==> config.mk <==
export PLATFORM = asap7
export DESIGN_NAME = cpu_run_ctrl
export DESIGN_NICKNAME = d
export VERILOG_FILES = /design/src/rtl/cpu_ctrl_pkg.sv /design/src/rtl/switch_debounce.sv /design/src/rtl/cpu_run_ctrl.sv
export SDC_FILE = /design/constraint.sdc
export NUM_CORES = 1
export LEC_CHECK = 0
export BUFFER_PORTS_ARGS = -buffer_cell BUFx3_ASAP7_75t_R
export CORE_MARGIN = 2
export CORE_UTILIZATION = 36
export CORNER = WC
export DETAILED_ROUTE_END_ITERATION = 7
export GPL_TIMING_DRIVEN = 0
export PLACE_DENSITY = 0.55
export SYNTH_ARGS = -nofsm -noshare
export SYNTH_HDL_FRONTEND = slang
export SYNTH_SLANG_ARGS = --single-unit
==> constraint.sdc <==
# times in ps, capacitances in fF
create_clock -name i_Clk -period 1395 [get_ports i_Clk]
set_clock_uncertainty 20 [all_clocks]
set_input_delay 139.5 -clock i_Clk [delete_from_list [all_inputs] [get_ports i_Clk]]
set_output_delay 139.5 -clock i_Clk [all_outputs]
set_load 2 [all_outputs]
==> src/rtl/cpu_ctrl_pkg.sv <==
// Shared encodings for the CPU run/halt/step controller.
package cpu_ctrl_pkg;

  typedef enum logic [1:0] {
    S_RST  = 2'd0,
    S_HALT = 2'd1,
    S_RUN  = 2'd2
  } state_e;

  // Fast speed divides the slow tick period by 2^SPEED_SHIFT
  localparam int SPEED_SHIFT = 2;

  // Board switch lanes, indexed into the packed switch vectors
  localparam int NUM_SW   = 4;
  localparam int SW_RUN   = 0;
  localparam int SW_STEP  = 1;
  localparam int SW_SPEED = 2;
  localparam int SW_RST   = 3;

endpackage

==> src/rtl/switch_debounce.sv <==
// One board switch: 2-flop synchronizer, stability counter, rising-edge press pulse.
module switch_debounce #(
  parameter int DEBOUNCE_CYCLES = 250000
) (
  input  logic i_Clk,
  input  logic i_Rst_L,
  input  logic i_Raw,
  output logic o_Level,
  output logic o_Press
);

  localparam int CW = (DEBOUNCE_CYCLES > 1) ? $clog2(DEBOUNCE_CYCLES) : 1;
  localparam logic [CW-1:0] CNT_MAX = CW'(DEBOUNCE_CYCLES - 1);

  logic [1:0]    sync_q, sync_d;
  logic [CW-1:0] cnt_q, cnt_d;
  logic          level_q, level_d;
  logic          press_q, press_d;

  // Count while the synchronized input differs from the accepted level; any
  // return to the accepted level clears the count.
  always_comb begin
    sync_d  = {sync_q[0], i_Raw};
    cnt_d   = '0;
    level_d = level_q;
    press_d = 1'b0;
    if (sync_q[1] != level_q) begin
      if (cnt_q == CNT_MAX) begin
        level_d = sync_q[1];
        press_d = sync_q[1];
      end else begin
        cnt_d = cnt_q + 1'b1;
      end
    end
  end

  // Synchronizer and debounce state
  always_ff @(posedge i_Clk or negedge i_Rst_L) begin
    if (!i_Rst_L) begin
      sync_q  <= '0;
      cnt_q   <= '0;
      level_q <= 1'b0;
      press_q <= 1'b0;
    end else begin
      sync_q  <= sync_d;
      cnt_q   <= cnt_d;
      level_q <= level_d;
      press_q <= press_d;
    end
  end

  assign o_Level = level_q;
  assign o_Press = press_q;

endmodule

==> src/rtl/cpu_run_ctrl.sv <==
// Run/halt/single-step controller producing a one-cycle CPU clock enable.
module cpu_run_ctrl #(
  parameter int         DEBOUNCE_CYCLES = 250000,
  parameter int         TICK_DIV_LOG2   = 22,
  parameter int         RST_CYCLES      = 4,
  parameter int         BREAK_EN        = 0,
  parameter logic [7:0] BREAK_PC        = 8'hFF
) (
  input  logic       i_Clk,
  input  logic       i_Rst_L,
  input  logic       i_Switch_1,
  input  logic       i_Switch_2,
  input  logic       i_Switch_3,
  input  logic       i_Switch_4,
  input  logic [7:0] i_Pc,
  output logic       o_Cpu_Ce,
  output logic       o_Cpu_Rst,
  output logic       o_Running,
  output logic       o_Halted_Bp
);
  import cpu_ctrl_pkg::*;

  localparam int TW = TICK_DIV_LOG2;
  localparam int RW = (RST_CYCLES > 1) ? $clog2(RST_CYCLES) : 1;
  localparam logic [TW-1:0] LIM_SLOW = {TW{1'b1}};
  localparam logic [TW-1:0] LIM_FAST = LIM_SLOW >> SPEED_SHIFT;
  localparam logic [RW-1:0] RST_LAST = RW'(RST_CYCLES - 1);

  logic [NUM_SW-1:0] sw_raw, sw_level, sw_press;

  assign sw_raw = {i_Switch_4, i_Switch_3, i_Switch_2, i_Switch_1};

  for (genvar g = 0; g < NUM_SW; g++) begin : g_sw
    switch_debounce #(.DEBOUNCE_CYCLES(DEBOUNCE_CYCLES)) u_db (
      .i_Clk   (i_Clk),
      .i_Rst_L (i_Rst_L),
      .i_Raw   (sw_raw[g]),
      .o_Level (sw_level[g]),
      .o_Press (sw_press[g])
    );
  end

  // Speed switch is consumed as a level; the others only as press events
  logic unused_sw;
  assign unused_sw = ^{sw_press[SW_SPEED], sw_level[SW_RUN], sw_level[SW_STEP], sw_level[SW_RST]};

  state_e        state_q, state_d;
  logic [RW-1:0] rcnt_q, rcnt_d;
  logic [TW-1:0] tick_q, tick_d;
  logic [TW-1:0] tick_lim;
  logic          ce_q, ce_d;
  logic          rst_q, rst_d;
  logic          run_q, run_d;
  logic          bp_q, bp_d;
  logic          chk_q, chk_d;
  logic          bp_hit;

  // chk_q marks the cycle after a run tick, once the CPU has moved its PC
  assign tick_lim = sw_level[SW_SPEED] ? LIM_FAST : LIM_SLOW;
  assign bp_hit   = (BREAK_EN != 0) && chk_q && (i_Pc == BREAK_PC);

  // Next state and registered outputs; priority SW4 > breakpoint > SW1 > SW2
  always_comb begin
    state_d = state_q;
    rcnt_d  = rcnt_q;
    tick_d  = tick_q;
    ce_d    = 1'b0;
    bp_d    = bp_q;
    chk_d   = 1'b0;
    if (sw_press[SW_RST]) begin
      state_d = S_RST;
      rcnt_d  = '0;
      tick_d  = '0;
    end else begin
      case (state_q)
        S_RST: begin
          if (rcnt_q == RST_LAST) begin
            state_d = S_HALT;
            rcnt_d  = '0;
            tick_d  = '0;
          end else begin
            rcnt_d = rcnt_q + 1'b1;
          end
        end
        S_HALT: begin
          if (sw_press[SW_RUN]) begin
            state_d = S_RUN;
            bp_d    = 1'b0;
            tick_d  = '0;
          end else if (sw_press[SW_STEP]) begin
            ce_d = 1'b1;
          end
        end
        S_RUN: begin
          if (bp_hit) begin
            state_d = S_HALT;
            bp_d    = 1'b1;
            tick_d  = '0;
          end else if (sw_press[SW_RUN]) begin
            state_d = S_HALT;
            tick_d  = '0;
          end else begin
            chk_d = ce_q;
            // >= so a switch to fast speed fires at once if already past the limit
            if (tick_q >= tick_lim) begin
              ce_d   = 1'b1;
              tick_d = '0;
            end else begin
              tick_d = tick_q + 1'b1;
            end
          end
        end
        default: state_d = S_RST;
      endcase
    end
    rst_d = (state_d == S_RST);
    run_d = (state_d == S_RUN);
  end

  // Controller state and output registers
  always_ff @(posedge i_Clk or negedge i_Rst_L) begin
    if (!i_Rst_L) begin
      state_q <= S_RST;
      rcnt_q  <= '0;
      tick_q  <= '0;
      ce_q    <= 1'b0;
      rst_q   <= 1'b1;
      run_q   <= 1'b0;
      bp_q    <= 1'b0;
      chk_q   <= 1'b0;
    end else begin
      state_q <= state_d;
      rcnt_q  <= rcnt_d;
      tick_q  <= tick_d;
      ce_q    <= ce_d;
      rst_q   <= rst_d;
      run_q   <= run_d;
      bp_q    <= bp_d;
      chk_q   <= chk_d;
    end
  end

  assign o_Cpu_Ce    = ce_q;
  assign o_Cpu_Rst   = rst_q;
  assign o_Running   = run_q;
  assign o_Halted_Bp = bp_q;

endmodule

==> results of run 1 <==
## layout make-up
type / count / area [um^2]
sequential: 115 / 43.59
timing repair buffer: 14 / 1.779
multi-input combinational: 336 / 32.89
buffer: 15 / 1.239
fill: 1035 / 120.5
tie: 116 / 5.074
clock inverter: 5 / 0.4228
clock buffer: 27 / 5.001
tap: 108 / 3.149
inverter: 30 / 1.312
## where the power goes
group	switching, mW	total, mW	internal (mW)	leakage, nW
Clock	0.0316	0.0900	0.0583	107
Sequential	0.00103	0.0462	0.0450	216
Combinational	0.00464	0.00774	0.00247	623
Total	0.0373	0.144	0.106	947
## worst paths after layout
kind                                          end  cells past startpoint              startpoint
max                                    tick_q[11]                      8               tick_q[0]
min in group i_Clk         g_sw[1].u_db.sync_q[0]                      2              i_Switch_2
min reg2reg                g_sw[0].u_db.sync_q[1]                      1  g_sw[0].u_db.sync_q[0]
min                                     tick_q[5]                      1                 i_Rst_L
max reg2reg                            tick_q[11]                      8               tick_q[0]
max in group asynchronous               o_Cpu_Rst                      2                 i_Rst_L
## cells in the mapped netlist, drive strengths merged, types with 3 or more instances
library cell,number
OR5,7
AND3,73
AND5,6
AND4,9
XOR2,21
AO21,3
OAI21,20
XNOR2,3
INV,30
OR2,30
NAND2,59
OR3,40
DFFASRHQN,115
OA21,7
OR4,15
AND2,28
OA211,5
BUF,15
NOR2,7
## kinds of logic (layout without fill, tap and decap cells)
group	Yosys count	after routing	share of synthesized area
compound gates	37	37	0.05288
xor+xnor	24	24	0.04865
buf+inv	45	91	0.03225
flops	115	115	0.5509
other cells	2	116	0.001106
simple gates	275	275	0.3142
## registers in the layout, indices dropped and copies added, names as in the netlist
signal,count
g_sw.u_db.o_Level,4
state_q,1
o_Running,1
g_sw.u_db.cnt_q,72
rcnt_q,2
o_Cpu_Ce,1
tick_q,22
o_Cpu_Rst,1
g_sw.u_db.sync_q,8
g_sw.u_db.o_Press,3
## routing by layer
layer,GRT usage,vias up,share of wire
M6,0,0,0
M5,0.01188,0,0.013
M2,0.1011,2870,0.42
M3,0.08869,133,0.51
M4,0.01685,18,0.049
M1,-,1880,-
M7,0,-,0
## placed cells by master, fill, tap and decap left out, types with 6 or more instances in the layout
cell type	count
XOR2x2	21
OAI21x1	20
OR2x2	30
NOR2x1	7
NAND2x1	59
AND5x1	6
BUFx2	19
OR4x1	15
OA21x2	7
AND2x2	28
DFFASRHQNx1	115
OR5x1	7
BUFx3	7
AND3x1	73
AND4x1	9
INVx1	30
BUFx10	19
TIEHIx1	115
OR3x1	40
## what timing repair did
| item | CTS | global route |
|---|---|---|
| endpoints found under the hold margin | 4 | 0 |
| hold buffers | 4 | 0 |
| setup buffers | 0 | 0 |
| resized for setup | 0 | 0 |
==> flow_summary_export.csv, run 1 <==
group,metric,value,unit
status,outcome,"finished, final reports clean",
die,die_w,18.83,um
routing,vias_per_cell,6.398,
timing,hold_viol,0,
global_routing,grt_overflow,0,
finish,nets,659,
worst_setup_path,cp_cell_sequence,"OR4x1 > OR5x1 > OR2x2 > OA21x2 > AO21x1 > BUFx6f > OA211x2 > BUFx6f",
logic_synthesis,synth-async-reset-ratio,1.000,
timing,min_period,608.8,ps
logic_synthesis,synth_top_cell_area_share,0.5509,
placement,pre_cts_slack,791.0,ps
logic_synthesis,yosysUniqueCellTypes,25,
logic_synthesis,syn_avg_cell_area,0.1589,um^2
routing,wire_per_inst,1.667,um
logic_synthesis,yosys_warnings,1,
cts,cts.htree.levels,4,
finish,drive_gt1_frac,0.2356,
cts,cts_buffers,17,
timing,whs,4.786,ps
finish,design_area,94.46,um^2
finish,diodes,0,
logic_synthesis,synth_ff_type,"DFFASRHQNx1",
power,power,143.9,uW
die,rows,54,
die,initial_utilization,0.3681,
worst_setup_path,worstSetupEndpointType,"flip-flop",
logic_synthesis,synth_top_cell_by_area,"DFFASRHQNx1",
worst_setup_path,crit_buf_inv,2,
routing,ant_nets,0,
worst_setup_path,startpoint_type,"flip-flop",
routing,wl_m2,541,um
placement,port_buffers,8,
logic_synthesis,seq_area_frac_synth,0.5509,
timing,max_freq,1643,MHz
run,max-cap-violations,0,
finish,final_cells,766,
cts,clock_path_buffers,2,
die,die-height,18.83,um
finish,post-route-util,0.4395,
timing,post-route-period-util,0.4364,
timing,tightest_slew,121.2,ps
global_routing,grt_pass1_vias,4612,
global_routing,grt_first_pass_wirelength,2.144,mm
logic_synthesis,syn_area,79.13,um^2
global_routing,track_usage,0.04474,
worst_setup_path,worst_path_max_delay_cell,"DFFASRHQNx1",
routing,vias,4901,
worst_setup_path,crit_type,"flip-flop to flip-flop",
cts,clockRootBuffer,"BUFx4",
die,core_area,214.9,um^2
placement,postPlaceCellArea,88.75,um^2
die,ios,18,
worst_setup_path,r2r_slack,786,ps
timing,slew_viol_final,0,
timing,layout_setup_ws,786.2,ps
global_routing,grt_max_degree,47,
worst_setup_path,crit_path_max_incr_delay,115,ps
worst_setup_path,required,1494,ps
worst_setup_path,path_max_fanout,10,
power,p_per_area,1523,nW/um^2
power,ir_drop,0.8760,mV
timing,finalSetupViolCount,0,
worst_setup_path,critPathTopFamily,"simple AND/OR/NAND/NOR gates",
cts,clk_latency,122,ps
timing,tns,0,ps
worst_hold_path,min_path_type,"primary input to asynchronous set/reset pin",
placement,dp_hpwl,880.5,um
routing,drt_first_pass_iters,3,
cts,clkTransAtPathRegs,21,ps
worst_setup_path,arrival,707,ps
routing,drc,0,
cts,cts_tree,"done",
logic_synthesis,netlist_instances,498,
timing,relSlewSlack,0.6214,
placement,dpl.cell_count,730,
power,total_leakage_power,946.6,nW
routing,m3_length,656,um
logic_synthesis,synth.area.top_cells,"DFFASRHQNx1, AND3x1, NAND2x1",
routing,drt_iter0_drc,171,
logic_synthesis,synth-seq-cells,115,
finish,syn_to_final_growth,19.38,%
routing,m4WireLength,62,um
routing,drt-total-wl,1.277,mm
timing,rsz0062_at_grt,"no",
worst_setup_path,crit_path_frequent_cell,"BUFx6f",
die,die-area,354.4,um^2
placement,gp_congestion,0.5506,
cts,clkSinkCount,115,
Power figures use the tool's default switching activity.
==> run 2: changes to the inputs <==
Settings changed: PLACE_DENSITY 0.55 to 0.57.
Clock period 1395 ps to 540 ps, I/O delays scaled along.
==> run 2 against run 1 <==
  * Wire length grew 1.6%
  * Critical path type unchanged
  * Cell count grew 6.0%
  * First-iteration DRC count down 37%
  * Largest power group unchanged
  * Flip-flop and latch count unchanged
  * Clock power up 150%
  * Total power rose to 2.5 times the previous value
  * Via count is 4.3% higher
  * Clock-buffer cell count down 1
  * Critical endpoint is now g_sw[1].u_db.cnt_q[17]
  * Register-to-register slack got worse by 770 ps
  * Final area up 3.3%
  * Sequential share of layout area fell by 1.5 points
  * Die area did not move
==> flow_summary_export.csv, run 2 (same netlist as run 1, synthesis figures left out) <==
group,metric,value,unit
run,max-cap-violations,0,
timing,slew_viol_final,0,
global_routing,grt_first_pass_wirelength,2.191,mm
timing,post-route-period-util,0.9791,
finish,nets,705,
timing,tightest_slew,256.5,ps
timing,min_period,528.7,ps
worst_setup_path,critPathTopFamily,"simple AND/OR/NAND/NOR gates",
finish,design_area,97.60,um^2
power,total_leakage_power,999.5,nW
routing,drt_first_pass_iters,4,
placement,postPlaceCellArea,88.63,um^2
die,ios,18,
worst_setup_path,startpoint_type,"flip-flop",
die,die-height,18.83,um
cts,clkTransAtPathRegs,21,ps
global_routing,grt_pass1_vias,4809,
global_routing,grt_max_degree,42,
routing,wire_per_inst,1.599,um
timing,finalSetupViolCount,0,
die,initial_utilization,0.3681,
cts,clock_path_buffers,2,
finish,largest_reg_flops,72,
worst_setup_path,worstSetupEndpointType,"flip-flop",
die,die_w,18.83,um
worst_setup_path,arrival,598,ps
finish,drive_gt1_frac,0.2869,
cts,cts_tree,"done",
finish,final_cells,812,
cts,clk_latency,123,ps
routing,drt-total-wl,1.298,mm
routing,ant_nets,0,
routing,drc,0,
worst_hold_path,min_path_type,"primary input to flip-flop",
timing,rsz0062_at_grt,"no",
placement,port_buffers,8,
routing,vias_per_cell,6.294,
timing,tns,0,ps
timing,relSlewSlack,0.1984,
die,rows,54,
power,ir_drop,1.708,mV
finish,most-common-layout-cells,"DFFASRHQNx1, TIEHIx1, AND3x1",
worst_setup_path,worst_path_max_delay_cell,"DFFASRHQNx1",
global_routing,track_usage,0.04546,
cts,cts_buffers,17,
finish,top_regs,"g_sw.u_db.cnt_q (72), tick_q (22), g_sw.u_db.sync_q (8)",
finish,syn_to_final_growth,23.35,%
worst_setup_path,crit_buf_inv,1,
placement,dp_hpwl,863.7,um
finish,diodes,0,
placement,gp_congestion,0.5489,
global_routing,grt_overflow,0,
worst_setup_path,path_max_fanout,8,
finish,regMostFlops,"g_sw.u_db.cnt_q",
power,p_per_area,3743,nW/um^2
timing,max_freq,1891,MHz
die,core_area,214.9,um^2
placement,dpl.cell_count,730,
die,die-area,354.4,um^2
worst_setup_path,crit_type,"flip-flop to flip-flop",
cts,clockRootBuffer,"BUFx4",
worst_setup_path,required,609,ps
worst_setup_path,crit_path_max_incr_delay,94,ps
timing,whs,14.29,ps
cts,clkSinkCount,115,
routing,drt_iter0_drc,107,
cts,cts.htree.levels,4,
worst_setup_path,cp_cell_sequence,"OR5x1 > BUFx2 > OR4x1 > OR3x1 > OR2x2 > XNOR2x2 > AND2x2",
finish,fill_cells,1052,
status,outcome,"finished, final reports clean",
routing,vias,5111,
timing,hold_viol,0,
-- run 2: cell types whose count changed in the layout (fill, tap and decap cells not counted) --
cell | previous run | this run
BUFx2 | 19 | 63
INVx4 | 0 | 3
BUFx3 | 7 | 9
BUFx8 | 5 | 3
INVx5 | 2 | 0
AO21x1 | 3 | 2
AO21x2 | 0 | 1
BUFx16f | 1 | 2
BUFx24 | 1 | 0
BUFx6f | 2 | 3
-- run 2: power breakdown --
group	total (mW)	switching (mW)	internal (mW)
Combinational	0.0229	0.0137	0.00858
Sequential	0.118	0.00179	0.116
Clock	0.224	0.0816	0.143
Total	0.365	0.0970	0.267
-- run 2: what timing repair did --
action                                  CTS  global route
setup buffers                            14            15
endpoints found under the setup margin   24            10
hold endpoints to repair                 54             1
pin swaps                                 5             9
resized for setup                         1             1
hold buffers                             20             1
-- run 2: through the flow --
step / util / power [mW] / setup slack (ps)
final: 0.4541 / 0.3653 / 11.27
after global routing: 0.4541 / 0.3794 / 0.09781
after CTS: 0.4482 / 0.3680 / 0.4677
after detailed placement: 0.4124 / 0.1399 / -52.79
after global placement: 0.4092 / 0.1385 / -51.11
after floorplan: - / 0.1330 / -15.60
-- run 2: cell type report --
| class | count | area (um^2) | share of cell area |
|---|---|---|---|
| Tap cell | 108 | 3.149 | 0.03227 |
| Timing Repair Buffer | 60 | 5.118 | 0.05244 |
| Clock buffer | 26 | 4.724 | 0.04840 |
| Multi-Input combinational cell | 336 | 32.91 | 0.3372 |
| Sequential cell | 115 | 43.59 | 0.4467 |
| Tie cell | 116 | 5.074 | 0.05199 |
| Clock inverter | 6 | 0.4811 | 0.004930 |
| Buffer | 15 | 1.239 | 0.01270 |
| Inverter | 30 | 1.312 | 0.01344 |
-- run 2: final timing paths --
path / start / end / slack, ps / cells after the start
min in group asynchronous: i_Rst_L / tick_q[10] / 24 / 6
hold reg to reg: g_sw[3].u_db.sync_q[0] / g_sw[3].u_db.sync_q[1] / 43 / 1
setup / recovery: g_sw[1].u_db.cnt_q[0] / g_sw[1].u_db.cnt_q[17] / 11 / 7
max in group asynchronous: i_Rst_L / tick_q[20] / 344 / 6
hold / removal: i_Switch_4 / g_sw[3].u_db.sync_q[0] / 14 / 5
setup reg to reg: g_sw[1].u_db.cnt_q[0] / g_sw[1].u_db.cnt_q[17] / 11 / 7
-- run 2: metal layers --
metal	vias up	share of wire	routed length, um	GRT usage
M1	1972	-	-	-
M2	2948	0.41	529	0.09839
M3	165	0.52	674	0.09346
M4	26	0.057	74	0.01696
M5	0	0.015	19	0.01254
M6	0	0	0	0
M7	-	0	0	0
-- run 2: tightest hold or removal path, cell delays in order --
cell,delay [ps]
BUFx2,23
BUFx2,26
BUFx2,26
BUFx3,24
BUFx2,26
==> run 3: changes to the inputs <==
Settings changed: CORE_UTILIZATION 36 to 30, PLACE_DENSITY 0.57 to 0.5, SYNTH_HIERARCHICAL set to 1, SYNTH_MINIMUM_KEEP_SIZE set to 0.
==> run 3 against run 2 <==
  * Final area rose by 14%
  * Global-route usage fell by 0.43 points
  * Synthesized area up 20%
  * Clock-buffer cell count fell by 3
  * Die area rose by 34%
  * Total power increased by 0.67%
  * Worst hold slack got worse by 0.87 ps
  * First-iteration DRC count up 22%
  * Flip-flop and latch count unchanged
  * Cell count grew 11%
  * Sequential share of layout area decreased by 5.6 points
  * Critical path type unchanged
  * Critical endpoint is now tick_q[14]
  * Highest routed layer unchanged
==> flow_summary_export.csv, run 3 <==
group,metric,value,unit
worst_setup_path,cp_cell_sequence,"OR4x1 > BUFx3 > OR3x1 > OR5x2 > OA211x2 > BUFx6f",
worst_setup_path,reg2reg_to,"tick_q[14]",
worst_setup_path,crit_type,"flip-flop to flip-flop",
worst_setup_path,arrival,608,ps
die,initial_utilization,0.3049,
worst_setup_path,required,633,ps
timing,rsz0062_at_grt,"no",
timing,hold_viol,0,
worst_setup_path,worstSetupStartpoint,"tick_q[4]",
routing,wire_per_inst,1.738,um
status,outcome,"finished, final reports clean",
global_routing,grt_overflow,0,
power,p_seq_frac,0.324,
timing,whs,13.42,ps
worst_setup_path,worst-path-stages,6,
timing,slew_viol_final,0,
finish,regMostFlops,"g_sw.u_db/cnt_q",
routing,drt_iter0_drc,131,
cts,clock_path_buffers,2,
power,p_per_area,3293,nW/um^2
power,p_int,263.8,uW
worst_setup_path,reg2regPathDepth,6,
worst_hold_path,min_path_type,"primary input to asynchronous set/reset pin",
power,total_leakage_power,1244,nW
global_routing,grt_pass1_vias,5372,
routing,vias_per_cell,6.473,
routing,drt-total-wl,1.564,mm
power,ir_drop,1.353,mV
timing,tightest_slew,219.4,ps
logic_synthesis,syn_area,94.79,um^2
worst_setup_path,startpoint_type,"flip-flop",
cts,cts_buffers,17,
finish,diodes,0,
logic_synthesis,netlist_instances,597,
worst_setup_path,worstSetupEndpointType,"flip-flop",
cts,clk_latency,123,ps
routing,vias,5826,
worst_setup_path,critical_path.endpoint,"tick_q[14]",
die,die-area,474.1,um^2
timing,layout_setup_ws,25.08,ps
die,die_w,21.77,um
timing,max_freq,1942,MHz
die,core_area,310.8,um^2
cts,clockRootBuffer,"BUFx4",
run,max-cap-violations,0,
worst_setup_path,r2r-start,"tick_q[4]",
timing,min_period,514.9,ps
cts,clkTransAtPathRegs,21,ps
power,power.switching,102.7,uW
placement,port_buffers,8,
worst_setup_path,crit_path_max_incr_delay,123,ps
worst_setup_path,worst_path_max_delay_cell,"DFFASRHQNx1",
worst_setup_path,critPathTopFamily,"simple AND/OR/NAND/NOR gates",
placement,gp_congestion,0.5197,
logic_synthesis,yosys_warnings,36,
timing,tns,0,ps
routing,m3_length,774,um
finish,top_regs,"g_sw.u_db/cnt_q (72), tick_q (22), g_sw.u_db/sync_q (8)",
power,p_clk_frac,0.618,
die,rows,65,
placement,pre_cts_slack,14.21,ps
timing,relSlewSlack,0.3145,
routing,drt_first_pass_iters,3,
timing,post-route-period-util,0.9535,
power,pwr-share-comb,0.057,
worst_setup_path,r2r_slack,25,ps
placement,dp_hpwl,1.053,mm
routing,ant_nets,0,
routing,wl_m2,697,um
finish,syn_to_final_growth,17.83,%
global_routing,grt_first_pass_wirelength,2.603,mm
die,ios,18,
die,die-height,21.77,um
routing,m4WireLength,69,um
worst_setup_path,path_max_fanout,8,
cts,clkSinkCount,115,
finish,drive_gt1_frac,0.3364,
finish,nets,771,
logic_synthesis,syn_avg_cell_area,0.1588,um^2
worst_setup_path,crit_buf_inv,2,
global_routing,track_usage,0.04119,
global_routing,grt_max_degree,46,
finish,largest_reg_flops,72,
routing,drc,0,
finish,most-common-layout-cells,"DFFASRHQNx1, TIEHIx1, INVx1",
cts,cts_tree,"done",
timing,finalSetupViolCount,0,
cts,cts.htree.levels,4,
power,switching_share,0.2793,
run 3: power by group through the flow:
stage | sequential (mW) | clock, mW | combinational, mW
CTS | 0.119 | 0.233 | 0.0212
detailed placement | 0.122 | 0 | 0.0193
global route | 0.119 | 0.240 | 0.0227
global placement | 0.122 | 0 | 0.0177
finish | 0.119 | 0.227 | 0.0210
floorplan | 0.122 | 0 | 0.0124
run 3: how the worst min path moves through the flow:
stage	startpoint	cells after the start	endpoint	slack [ps]
after CTS	i_Switch_4	5	g_sw[3].u_db/sync_q[0]	8
final	i_Rst_L	5	g_sw[1].u_db/cnt_q[8]	13
after global routing	i_Switch_3	5	g_sw[2].u_db/sync_q[0]	6
after floorplan	i_Rst_L	0	o_Cpu_Rst	-9
after global placement	i_Switch_2	1	g_sw[1].u_db/sync_q[0]	39
after detailed placement	i_Switch_4	1	g_sw[3].u_db/sync_q[0]	39
run 3: final cells by class:
class                      instances  area (um^2)
buffer                            54        6.094
clock buffer                      23        4.461
clock inverter                     9       0.7873
fill                            1483        199.2
inverter                          60        2.624
multi-input combinational        362        42.24
sequential                       115        43.59
tap                              130        3.791
tie                              116        5.074
timing repair buffer              31        3.018
run 3: stage by stage:
| stage | cell area (um^2) | total power [mW] | utilization | std cells |
|---|---|---|---|---|
| final | 111.7 | 0.3678 | 0.3593 | 900 |
| after floorplan | 99.60 | 0.1339 | - | 707 |
| after global placement | 104.1 | 0.1397 | 0.3349 | 845 |
| after CTS | 111.6 | 0.3734 | 0.3590 | 899 |
| after detailed placement | 104.9 | 0.1412 | 0.3374 | 847 |
| after global routing | 111.7 | 0.3825 | 0.3593 | 900 |
run 3: worst register-to-register path, stage delays in order (launching register included):
cell and delay [ps]:
DFFASRHQNx1 123, OR4x1 69, BUFx3 39, OR3x1 77
OR5x2 92, OA211x2 59, BUFx6f 27
run 3: timing repair:
action                                 4_1_cts  5_1_grt
hold buffers                                20        0
setup endpoints to repair                    0       14
endpoints found under the hold margin       39        0
gates resized for setup                      0        2
setup buffers                                0        1
run 3: layer usage:
metal	up-vias	track usage	share of wire
M7	-	0	0
M6	0	0	0
M5	0	0.01094	0.015
M4	21	0.01342	0.044
M3	142	0.07967	0.49
M2	3369	0.09673	0.45
M1	2294	-	-
